==> config.mk <==
export PLATFORM = asap7
export DESIGN_NAME = regsel_pipe_decoder
export DESIGN_NICKNAME = d
export VERILOG_FILES = /design/src/rtl/regsel_pkg.sv /design/src/rtl/regsel_pipe_decoder_onehot_dec.sv /design/src/rtl/regsel_pipe_decoder.sv
export SDC_FILE = /design/constraint.sdc
export NUM_CORES = 1
export LEC_CHECK = 0
export BUFFER_PORTS_ARGS = -buffer_cell BUFx2_ASAP7_75t_R
export CAP_MARGIN = 20
export CORE_MARGIN = 0.5
export CORE_UTILIZATION = 38
export CORNER = BC
export DETAILED_ROUTE_END_ITERATION = 16
export GPL_TIMING_DRIVEN = 0
export PLACE_DENSITY = 0.62
export SETUP_SLACK_MARGIN = 2.0
export SYNTH_ARGS = -nofsm -noshare
export SYNTH_HDL_FRONTEND = slang
export SYNTH_SLANG_ARGS = --single-unit
==> constraint.sdc <==
# times in ps, capacitances in fF
create_clock -name clk -period 466 [get_ports clk]
set_clock_uncertainty 10 [all_clocks]
set_input_delay 69.9 -clock clk [delete_from_list [all_inputs] [get_ports clk]]
set_output_delay 69.9 -clock clk [all_outputs]
set_load 2 [all_outputs]
==> src/rtl/regsel_pkg.sv <==
// Shared constants and pipeline-stage type for the register-select decoder.
// Default field positions match the 32-bit instruction format.
package regsel_pkg;

    localparam int RS_LSB_DEF = 21;
    localparam int RT_LSB_DEF = 16;
    localparam int RD_LSB_DEF = 11;

    localparam int NREG_MIN  = 2;
    localparam int NREG_MAX  = 64;
    localparam int DPIPE_MIN = 2;
    localparam int DPIPE_MAX = 6;

    // Stage select is sized for the largest register file; unused upper bits stay zero.
    typedef struct packed {
        logic [NREG_MAX-1:0] sel;
        logic                valid;
    } stage_t;

endpackage

==> src/rtl/regsel_pipe_decoder_onehot_dec.sv <==
// Binary index to one-hot decoder, N outputs with exactly one bit set.
module onehot_dec #(
    parameter int N = 32
) (
    input  logic [$clog2(N)-1:0] idx,
    output logic [N-1:0]         onehot
);

    assign onehot = {{(N-1){1'b0}}, 1'b1} << idx;

endmodule

==> src/rtl/regsel_pipe_decoder.sv <==
// Register-select decoder: one-hot read selects, a stall-aware destination pipeline
// and RAW hazard flags. Define REGSEL_ZERO_SUPPRESS_EN to treat r0 as a discard register.
module regsel_pipe_decoder
    import regsel_pkg::*;
#(
    parameter int NREG   = 32,
    parameter int IW     = 32,
    parameter int RS_LSB = RS_LSB_DEF,
    parameter int RT_LSB = RT_LSB_DEF,
    parameter int RD_LSB = RD_LSB_DEF,
    parameter int DPIPE  = 3
) (
    input  logic            clk,
    input  logic            rst_n,
    input  logic [IW-1:0]   ibus,
    input  logic            in_valid,
    input  logic            itype,
    input  logic            stall,
    output logic [NREG-1:0] Aselect,
    output logic [NREG-1:0] Bselect,
    output logic            ab_valid,
    output logic [NREG-1:0] Dselect,
    output logic            d_valid,
    output logic            haz_a,
    output logic            haz_b
);

    localparam int AW = $clog2(NREG);

    if (NREG < NREG_MIN || NREG > NREG_MAX || (NREG & (NREG - 1)) != 0) begin : g_bad_nreg
        $error("regsel_pipe_decoder: NREG must be a power of two within range");
    end
    if (DPIPE < DPIPE_MIN || DPIPE > DPIPE_MAX) begin : g_bad_dpipe
        $error("regsel_pipe_decoder: DPIPE out of range");
    end

    logic [AW-1:0]       rs, rt, rd, dest;
    logic [NREG-1:0]     oh_rs, oh_rt, oh_dest;
    logic                dest_keep, rs_can_haz, rt_can_haz;
    logic [NREG_MAX-1:0] inflight;
    stage_t              d [1:DPIPE];

    assign rs   = ibus[RS_LSB +: AW];
    assign rt   = ibus[RT_LSB +: AW];
    assign rd   = ibus[RD_LSB +: AW];
    assign dest = itype ? rt : rd;

    onehot_dec #(.N(NREG)) u_dec_rs   (.idx(rs),   .onehot(oh_rs));
    onehot_dec #(.N(NREG)) u_dec_rt   (.idx(rt),   .onehot(oh_rt));
    onehot_dec #(.N(NREG)) u_dec_dest (.idx(dest), .onehot(oh_dest));

`ifdef REGSEL_ZERO_SUPPRESS_EN
    assign dest_keep  = (dest != '0);
    assign rs_can_haz = (rs != '0);
    assign rt_can_haz = (rt != '0);
`else
    assign dest_keep  = 1'b1;
    assign rs_can_haz = 1'b1;
    assign rt_can_haz = 1'b1;
`endif

    // Write-back stage is excluded: the register file writes before it reads.
    always_comb begin
        inflight = '0;
        for (int i = 1; i < DPIPE; i++) begin
            inflight = inflight | d[i].sel;
        end
    end

    always_ff @(posedge clk or negedge rst_n) begin
        if (!rst_n) begin
            Aselect  <= '0;
            Bselect  <= '0;
            ab_valid <= 1'b0;
            haz_a    <= 1'b0;
            haz_b    <= 1'b0;
            for (int i = 1; i <= DPIPE; i++) begin
                d[i] <= '0;
            end
        end else if (!stall) begin
            Aselect  <= in_valid ? oh_rs : '0;
            Bselect  <= in_valid ? oh_rt : '0;
            ab_valid <= in_valid;
            haz_a    <= in_valid & rs_can_haz & (|(NREG_MAX'(oh_rs) & inflight));
            haz_b    <= in_valid & rt_can_haz & (|(NREG_MAX'(oh_rt) & inflight));
            d[1].sel   <= (in_valid && dest_keep) ? NREG_MAX'(oh_dest) : '0;
            d[1].valid <= in_valid;
            for (int i = 2; i <= DPIPE; i++) begin
                d[i] <= d[i-1];
            end
        end
    end

    assign Dselect = d[DPIPE].sel[NREG-1:0];
    assign d_valid = d[DPIPE].valid;

endmodule

==> results.toml, run 1 <==
[setup_path]
worstSetupStartpointType = "flop"
crit_type = "flop to output pin"
required_ps = 386
crit_path_end_kind = "output pin"
critPathArrivalTime_ps = 148
cp_cell_sequence = "INVx1 > BUFx2 > BUFx2"
critPathMaxFanout = 2
cp_slowest_cell = "DFFASRHQNx1"
cp_slowest_stage_delay_ps = 45
cp_common_cell = "BUFx2"

[synth]
ys_seq_elements = 165
yosys_warnings = 1
avgSynthCellArea_um2 = 0.1483
synth_area_um2 = 117.2
syn_inst = 790
synth_sequential_area_ratio_pct = 53.38
ys_types = 36

[clock_network]
cts_buffers = 17
clock_sinks = 165
max-clock-path-buffers = 2
post-cts-setup-buffer-count = 0
htreeDepth = 4
cts_root_buf = "BUFx4"
clk_pin_slew_ps = 15
postCtsHoldBufs = 0
worstSkewPairLatency_ps = 68
cts_resized = 0
cts_tree = "built"

[detailed_routing]
wl_m4_um = 259
vias_per_cell = 7.091
m2Wirelength_um = 1080
drt_iter0_drc = 253
wl_m3_um = 1377
dr_total_vias = 8715
drc = 0
finalWirelength_um = 2775
wl_per_cell_um = 2.258
postRouteAntennaNets = 0
firstDrtPassIters = 4

[finish]
antennaDiodeCount = 0
syn2layout_area_growth_pct = 22.40
fillers = 1620
drive_gt1_share_pct = 30.25
nets = 1125

[die]
start_util_pct = 38.75
die_area_um2 = 344.4
core.rowCount = 64
die_x_um = 18.56
die_h_um = 18.56
coreArea_um2 = 302.3
ioPinCount = 137

[sta]
rsz0062_at_grt = "no"
hold_ws_ps = 1.902
timing.final.max_slew_violations = 0
period_share_pct = 48.82
finalCriticalPeriod_ps = 227.5
hold_viol_final = 0
tightest_slew_ps = 162.4
slew_headroom_pct = 49.25
finalSetupViolCount = 0
fmax_mhz = 4395
setup_tns_ps = 0

[place]
io_buffers = 113
place.gp.congestion = 0.5889
dp_hpwl_um = 2054

[power]
power.density_mw_per_mm2 = 7582
switching_share_pct = 35.03
power_frac_seq_pct = 36.4
peakVddDrop_v = 0.002352
power.switching_mw = 0.3809
p_leak_nw = 64.94
p_comb_share_pct = 18.6
p_clk_share_pct = 45.0
p_int_mw = 0.7063

[run_status]
outcome = "finished clean"

[global_route]
grt_max_degree = 74
grt_pass1_wl_um = 4227
grt_pass1_vias = 7760
grt_overflow = 0
track_usage_pct = 9.918

[run]
maxCapViolCount = 0

[min_path]
hold_path_class = "input pin to asynchronous set/reset pin"
==> worst max-delay path, delay by kind of cell (launching register included) <==
family | cells | cell delay [ps]
flops | 1 | 45
buf+inv | 3 | 36
==> cell usage in the layout, fill, tap and decap left out, types with 5 or more instances in the layout <==
cell type / count
NOR2x1: 8
AND2x2: 18
AND4x1: 10
AO32x1: 65
NAND2x1: 95
INVx1: 144
BUFx10: 16
OA21x2: 69
OA211x2: 5
TIEHIx1: 165
BUFx2: 186
INVx5: 7
AO33x2: 5
DFFASRHQNx1: 165
AO21x1: 11
OR3x1: 5
AO22x1: 33
AND3x1: 38
AOI21x1: 9
==> power groups by stage <==
stage / logic (mW) / clock network [mW] / registers [mW]
floorplan: 0.147 / 0 / 0.402
global placement: 0.198 / 0 / 0.406
detailed placement: 0.201 / 0 / 0.405
CTS: 0.202 / 0.493 / 0.397
global route: 0.212 / 0.510 / 0.398
finish: 0.202 / 0.489 / 0.396
==> cell families after synthesis <==
family | after synthesis | share of synthesized area, %
compound gates | 208 | 20.58
buf+inv | 228 | 11.34
flops | 165 | 53.38
other cells | 1 | 0.03733
simple gates | 188 | 14.66
==> flip-flops by register name (all words and copies together), names as in the netlist <==
register,flops
ab_valid,1
Dselect,32
Bselect,32
d,65
d_valid,1
haz_b,1
haz_a,1
Aselect,32
==> path summary, 6_finish.rpt <==
check / endpoint / cells past startpoint / slack [ps] / startpoint
setup / recovery: Dselect[8] / 3 / 238 / Dselect[8]
hold / removal: d[79] / 1 / 2 / rst_n
setup reg to reg: haz_b / 6 / 250 / d[89]
hold reg to reg: haz_a / 1 / 32 / haz_a
max in group asynchronous: Aselect[12] / 2 / 349 / rst_n
min in group clk: haz_a / 3 / 24 / in_valid
==> synth_stat cells <==
library cell / n / area share [%]
DFFASRHQNx1: 165 / 53
INVx1: 144 / 5.4
NAND2x1: 95 / 7.1
BUFx2: 74 / 4.6
OA21x2: 69 / 6.0
AO32x1: 65 / 6.5
AND3x1: 38 / 2.8
AO22x1: 33 / 3.7
AND2x2: 18 / 1.3
AO21x1: 11 / 0.82
AND4x1: 10 / 0.87
AOI21x1: 9 / 0.90
NOR2x1: 8 / 0.60
AO33x2: 5 / 0.62
OA211x2: 5 / 0.50
OR3x1: 5 / 0.37
AND5x1: 4 / 0.40
NAND3x1: 4 / 0.55
BUFx12f: 3 / 0.67
OR5x1: 3 / 0.30
AO222x2: 2 / 0.30
AOI221x1: 2 / 0.35
BUFx3: 2 / 0.15
BUFx4f: 2 / 0.20
OAI21x1: 2 / 0.20
OR4x1: 2 / 0.17
AND2x4: 1 / 0.12
AO221x1: 1 / 0.12
AO221x2: 1 / 0.14
AOI211x1: 1 / 0.15
BUFx6f: 1 / 0.12
INVx5: 1 / 0.087
INVx8: 1 / 0.12
OA31x2: 1 / 0.19
OAI22x1: 1 / 0.12
TIEHIx1: 1 / 0.037
==> stage by stage <==
step | util, % | area (um2) | power, mW | setup WS [ps] | instances
floorplan | - | 124.3 | 0.5489 | 236.1 | 954
detailed placement | 45.31 | 137.0 | 0.6064 | 213.7 | 1197
global route | 47.43 | 143.4 | 1.120 | 232.2 | 1229
CTS | 47.43 | 143.4 | 1.092 | 239.9 | 1229
global placement | 45.09 | 136.3 | 0.6049 | 167.9 | 1195
finish | 47.43 | 143.4 | 1.087 | 238.5 | 1229
==> per-layer routing <==
layer | track usage (%) | vias to the layer above | part of all wire (%)
M1 | - | 3083 | -
M2 | 24.58 | 4951 | 39
M3 | 20.00 | 588 | 50
M4 | 2.249 | 93 | 9.3
M5 | 1.760 | 0 | 2.1
M6 | 0 | 0 | 0
M7 | 0 | - | 0
==> cell type report <==
class	instances	area, um2	area share [%]
plain buffers	82	6.736	4.697
repair buffers	115	8.908	6.212
clock buffers	18	3.601	2.511
well taps	128	3.732	2.603
flip-flops and latches	165	62.55	43.62
inverters	146	6.546	4.565
tie cells	165	7.217	5.033
multi-input cells	396	41.29	28.79
clock inverters	14	2.829	1.972
(Power assumes the default switching activity.)
==> run 2: changes to the inputs <==
Settings changed: PLACE_DENSITY 0.62 to 0.64.
Clock period 466 ps to 185 ps, I/O delays scaled along.
==> run 2 against run 1 <==
Against the previous run: the flow now finishes with violations (setup timing); die area did not move; utilization rose by 0.17 points; count of clock-buffer cells in the layout rose by 2; critical endpoint is now haz_b; largest cell class unchanged.
==> results.toml, run 2 (same netlist as run 1, synthesis figures left out) <==
[run_status]
outcome = "complete, but fails checks"
violations = "setup timing"

[global_route]
grt_pass1_wl_um = 4201
grt_overflow = 0
track_usage_pct = 9.855
grt_pass1_vias = 7821
grt_max_degree = 75

[finish]
syn2layout_area_growth_pct = 22.85
top_register = "d"
seq_area_um2 = 62.55
fillers = 1611
drive_gt1_share_pct = 31.37
mostFrequentLayoutCells = "BUFx2 (175), DFFASRHQNx1 (165), TIEHIx1 (165), INVx1 (144), NAND2x1 (95)"
utilization_pct = 47.61
final_common_cell = "BUFx2"
multi_input_area_um2 = 41.29
nets = 1143
antennaDiodeCount = 0
largest_register_ffs = 65

[sta]
layout_setup_ws_ps = -11.48
tightest_slew_ps = 126.1
hold_viol_final = 0
period_share_pct = 106.2
finalCriticalPeriod_ps = 196.5
slew_headroom_pct = 60.60
timing.final.max_slew_violations = 0
hold_ws_ps = 0.7133
finalSetupViolCount = 2
fmax_mhz = 5090
rsz0062_at_grt = "yes"

[die]
ioPinCount = 137
die_x_um = 18.56
coreArea_um2 = 302.3
die_h_um = 18.56
start_util_pct = 38.75
die_area_um2 = 344.4
core.rowCount = 64

[power]
p_comb_share_pct = 19.5
peakVddDrop_v = 0.006301
power.switching_mw = 0.9161
p_int_mw = 1.803
power_frac_seq_pct = 36.7
p_leak_nw = 66.33
switching_share_pct = 33.69
p_clk_share_pct = 43.8
power.density_mw_per_mm2 = 18890

[detailed_routing]
dr_total_vias = 8816
drc = 0
wl_per_cell_um = 2.241
drt_iter0_drc = 273
finalWirelength_um = 2794
postRouteAntennaNets = 0
firstDrtPassIters = 4
vias_per_cell = 7.070

[place]
io_buffers = 113
place.gp.congestion = 0.5907
dp_hpwl_um = 2055
place_ws_ps = -24.50

[setup_path]
critPathArrivalTime_ps = 244
crit_type = "flop to flop"
critPathMaxFanout = 2
worstSetupStartpointType = "flop"
crit_path_end_kind = "flop"
required_ps = 233

[run]
maxCapViolCount = 0

[clock_network]
clk_pin_slew_ps = 15
max-clock-path-buffers = 2
cts_root_buf = "BUFx4"
cts_tree = "built"
worstSkewPairLatency_ps = 64
htreeDepth = 4
clock_sinks = 165
cts_buffers = 17

[min_path]
hold_path_class = "input pin to flop"
run 2: per-stage QoR:
stage	setup TNS, ps	cell area (um2)	std cells	total power, mW
floorplan	-8.546	124.4	954	1.383
global placement	-9807	136.3	1195	1.523
detailed placement	-171.3	137.0	1197	1.527
CTS	-17.36	143.5	1245	2.714
global route	-27.32	143.9	1247	2.794
finish	-18.49	143.9	1247	2.719
run 2: layout make-up:
type	instances	share of cell area, %
Multi-Input combinational cell	396	28.69
Tap cell	128	2.593
Tie cell	165	5.014
Inverter	146	4.548
Timing Repair Buffer	145	7.992
Buffer	70	4.092
Clock inverter	12	0.9421
Sequential cell	165	43.46
Clock buffer	20	2.674
run 2: repair_timing:
item	in CTS	in global routing
hold endpoints to repair	76	0
endpoints found under the setup margin	3	29
setup buffers	5	14
pin swaps	4	1
hold buffers	11	0
gates resized for setup	1	8
run 2: power by group through the flow:
stage / sequential (mW) / clock, mW / combinational (mW)
2_1_floorplan: 1.01 / 0 / 0.370
3_3_place_gp: 1.02 / 0 / 0.500
3_5_place_dp: 1.02 / 0 / 0.507
4_1_cts: 0.998 / 1.19 / 0.521
5_1_grt: 1.00 / 1.24 / 0.557
6_report: 0.997 / 1.19 / 0.530
run 2: path summary, 6_finish.rpt:
path | startpoint | end | slack, ps | cells after the start
max in group asynchronous | rst_n | d[137] | 107 | 5
worst min-delay path | ibus[14] | d[138] | 0.7 | 4
min in group asynchronous | rst_n | d[77] | 5 | 5
worst max-delay path | d[88] | haz_b | -11 | 6
worst max register to register | d[88] | haz_b | -11 | 6
worst min register to register | haz_a | haz_a | 32 | 1
run 2: routing by layer:
metal	routed length [um]	part of all wire, %	vias to the layer above	track usage [%]
M7	0	0	-	0
M6	0	0	0	0
M5	78	2.8	0	2.319
M4	293	10	115	2.626
M3	1376	49	623	19.92
M2	1045	37	4959	23.50
M1	-	-	3119	-
run 2: critical path: stages (launching register included):
cell         delay [ps]
DFFASRHQNx1          46
NAND2x1              12
OA211x2              25
AO33x2               29
AO21x1               16
OR5x1                27
AO221x2              24
==> run 3: changes to the inputs <==
Settings changed: CAP_MARGIN 20 to unset, CELL_PAD_IN_SITES_DETAIL_PLACEMENT set to 0, CELL_PAD_IN_SITES_GLOBAL_PLACEMENT set to 2, CORE_UTILIZATION 38 to 35, PLACE_DENSITY 0.64 to 0.81.
==> run 3 against run 2 <==
Against the previous run: die area increased by 8.1%; power decreased by 0.18%; clock power about the same; cell area decreased by 0.23%; the flow still finishes with violations (setup timing); via count about the same; sequential cell count unchanged; count of clock-buffer cells in the layout increased by 1; sequential power about the same; register-to-register slack about the same.
==> results.toml, run 3 (same netlist as run 1, synthesis figures left out) <==
[run_status]
violations = "setup timing"
outcome = "complete, but fails checks"

[sta]
rsz0062_at_grt = "yes"
finalCriticalPeriod_ps = 196.3
slew_headroom_pct = 55.25
fmax_mhz = 5095
tightest_slew_ps = 143.2
layout_setup_ws_ps = -11.27
hold_viol_final = 0
finalSetupViolCount = 2
timing.final.max_slew_violations = 0
hold_ws_ps = 0.6724
period_share_pct = 106.1

[finish]
instances_no_fill = 1244
largest_register_ffs = 65
drive_gt1_share_pct = 30.81
fin_area_um2 = 143.6
mostFrequentLayoutCells = "DFFASRHQNx1 (165), TIEHIx1 (165), BUFx2 (157), INVx1 (144), NAND2x1 (95)"
syn2layout_area_growth_pct = 22.56
nets = 1134
top_register = "d"
antennaDiodeCount = 0

[min_path]
hold_path_class = "input pin to asynchronous set/reset pin"

[clock_network]
clock_sinks = 165
htreeDepth = 4
clk_pin_slew_ps = 17
cts_buffers = 17
cts_tree = "built"
cts_root_buf = "BUFx4"
worstSkewPairLatency_ps = 65
max-clock-path-buffers = 2

[global_route]
track_usage_pct = 9.489
busiest_layer = "M2"
grt_overflow = 0
grt_pass1_vias = 7712
m4_usage_pct = 2.268
grt_pass1_wl_um = 4277
grt_max_degree = 72
m3_usage_pct = 18.83
grt.m2_usage_pct = 23.61

[detailed_routing]
drc = 0
dr_total_vias = 8811
postRouteAntennaNets = 0
vias_per_cell = 7.083
m2Wirelength_um = 1168
drt_iter0_drc = 286
wl_m3_um = 1394
firstDrtPassIters = 4
wl_m4_um = 247
finalWirelength_um = 2874
wl_per_cell_um = 2.310

[place]
place_inst = 1203
dp_hpwl_um = 2098
place_area_um2 = 137.2
io_buffers = 113
place.gp.congestion = 0.5878

[setup_path]
critPathArrivalTime_ps = 244
worstSetupStartpointType = "flop"
crit_type = "flop to flop"
critPathMaxFanout = 3
crit_path_end_kind = "flop"
required_ps = 233

[die]
core.rowCount = 67
die_area_um2 = 372.3
ioPinCount = 137
coreArea_um2 = 330.2
die_x_um = 19.30
die_h_um = 19.30
start_util_pct = 35.49

[run]
maxCapViolCount = 0

[power]
power_mw = 2.714
p_leak_nw = 66.16
peakVddDrop_v = 0.006579
power.density_mw_per_mm2 = 18900
-- run 3: critical path: stages, from the launching register on --
cell         delay (ps)
DFFASRHQNx1          52
NAND2x1              15
AO21x1               18
AO33x2               27
AO21x1               16
OR5x1                27
AO221x2              24
-- run 3: final timing paths --
check / from / cells after the start / to / slack (ps)
max: d[75] / 6 / haz_b / -11
min: rst_n / 5 / d[132] / 0.7
max reg2reg: d[75] / 6 / haz_b / -11
min reg2reg: haz_a / 1 / haz_a / 32
max in group asynchronous: rst_n / 5 / Bselect[16] / 94
min in group clk: ibus[12] / 4 / d[132] / 1
-- run 3: routing by layer --
metal	vias to the layer above	share of wire, %
M1	3101	-
M6	0	0
M5	0	2.2
M7	-	0
M2	5079	41
M3	540	49
M4	91	8.6
-- run 3: report_power, final --
| part | leakage (nW) | internal, mW | total [mW] | switching, mW |
|---|---|---|---|---|
| clock network | 4.52 | 0.627 | 1.19 | 0.563 |
| logic | 44.0 | 0.226 | 0.526 | 0.301 |
| registers | 17.6 | 0.952 | 0.998 | 0.0464 |
| total | 66.2 | 1.80 | 2.71 | 0.910 |
-- run 3: repair_timing --
| action | 4_1_cts | 5_1_grt |
|---|---|---|
| hold buffers | 14 | 0 |
| resized for setup | 1 | 19 |
| gates cloned | 0 | 0 |
| pin swaps | 4 | 2 |
| setup endpoints to repair | 3 | 33 |
| setup buffers | 5 | 13 |
| endpoints found under the hold margin | 100 | 0 |
-- run 3: metrics by stage --
stage                     setup TNS [ps]  worst slack [ps]  util (%)
after floorplan                   -8.546            -8.546         -
after global placement            -10082            -76.06     41.35
after detailed placement          -283.9            -25.24     41.55
after CTS                         -16.26            -10.06     43.55
after global routing              -25.02            -14.95     43.49
final                             -16.98            -11.27     43.49
-- run 3: final cells by class --
class / instances / area [um2]
buffer: 59 / 5.088
clock buffer: 21 / 3.922
clock inverter: 11 / 1.283
fill: 1772 / 186.6
inverter: 146 / 6.546
multi-input combinational: 396 / 41.29
sequential: 165 / 62.55
tap: 134 / 3.907
tie: 165 / 7.217
timing repair buffer: 147 / 11.80
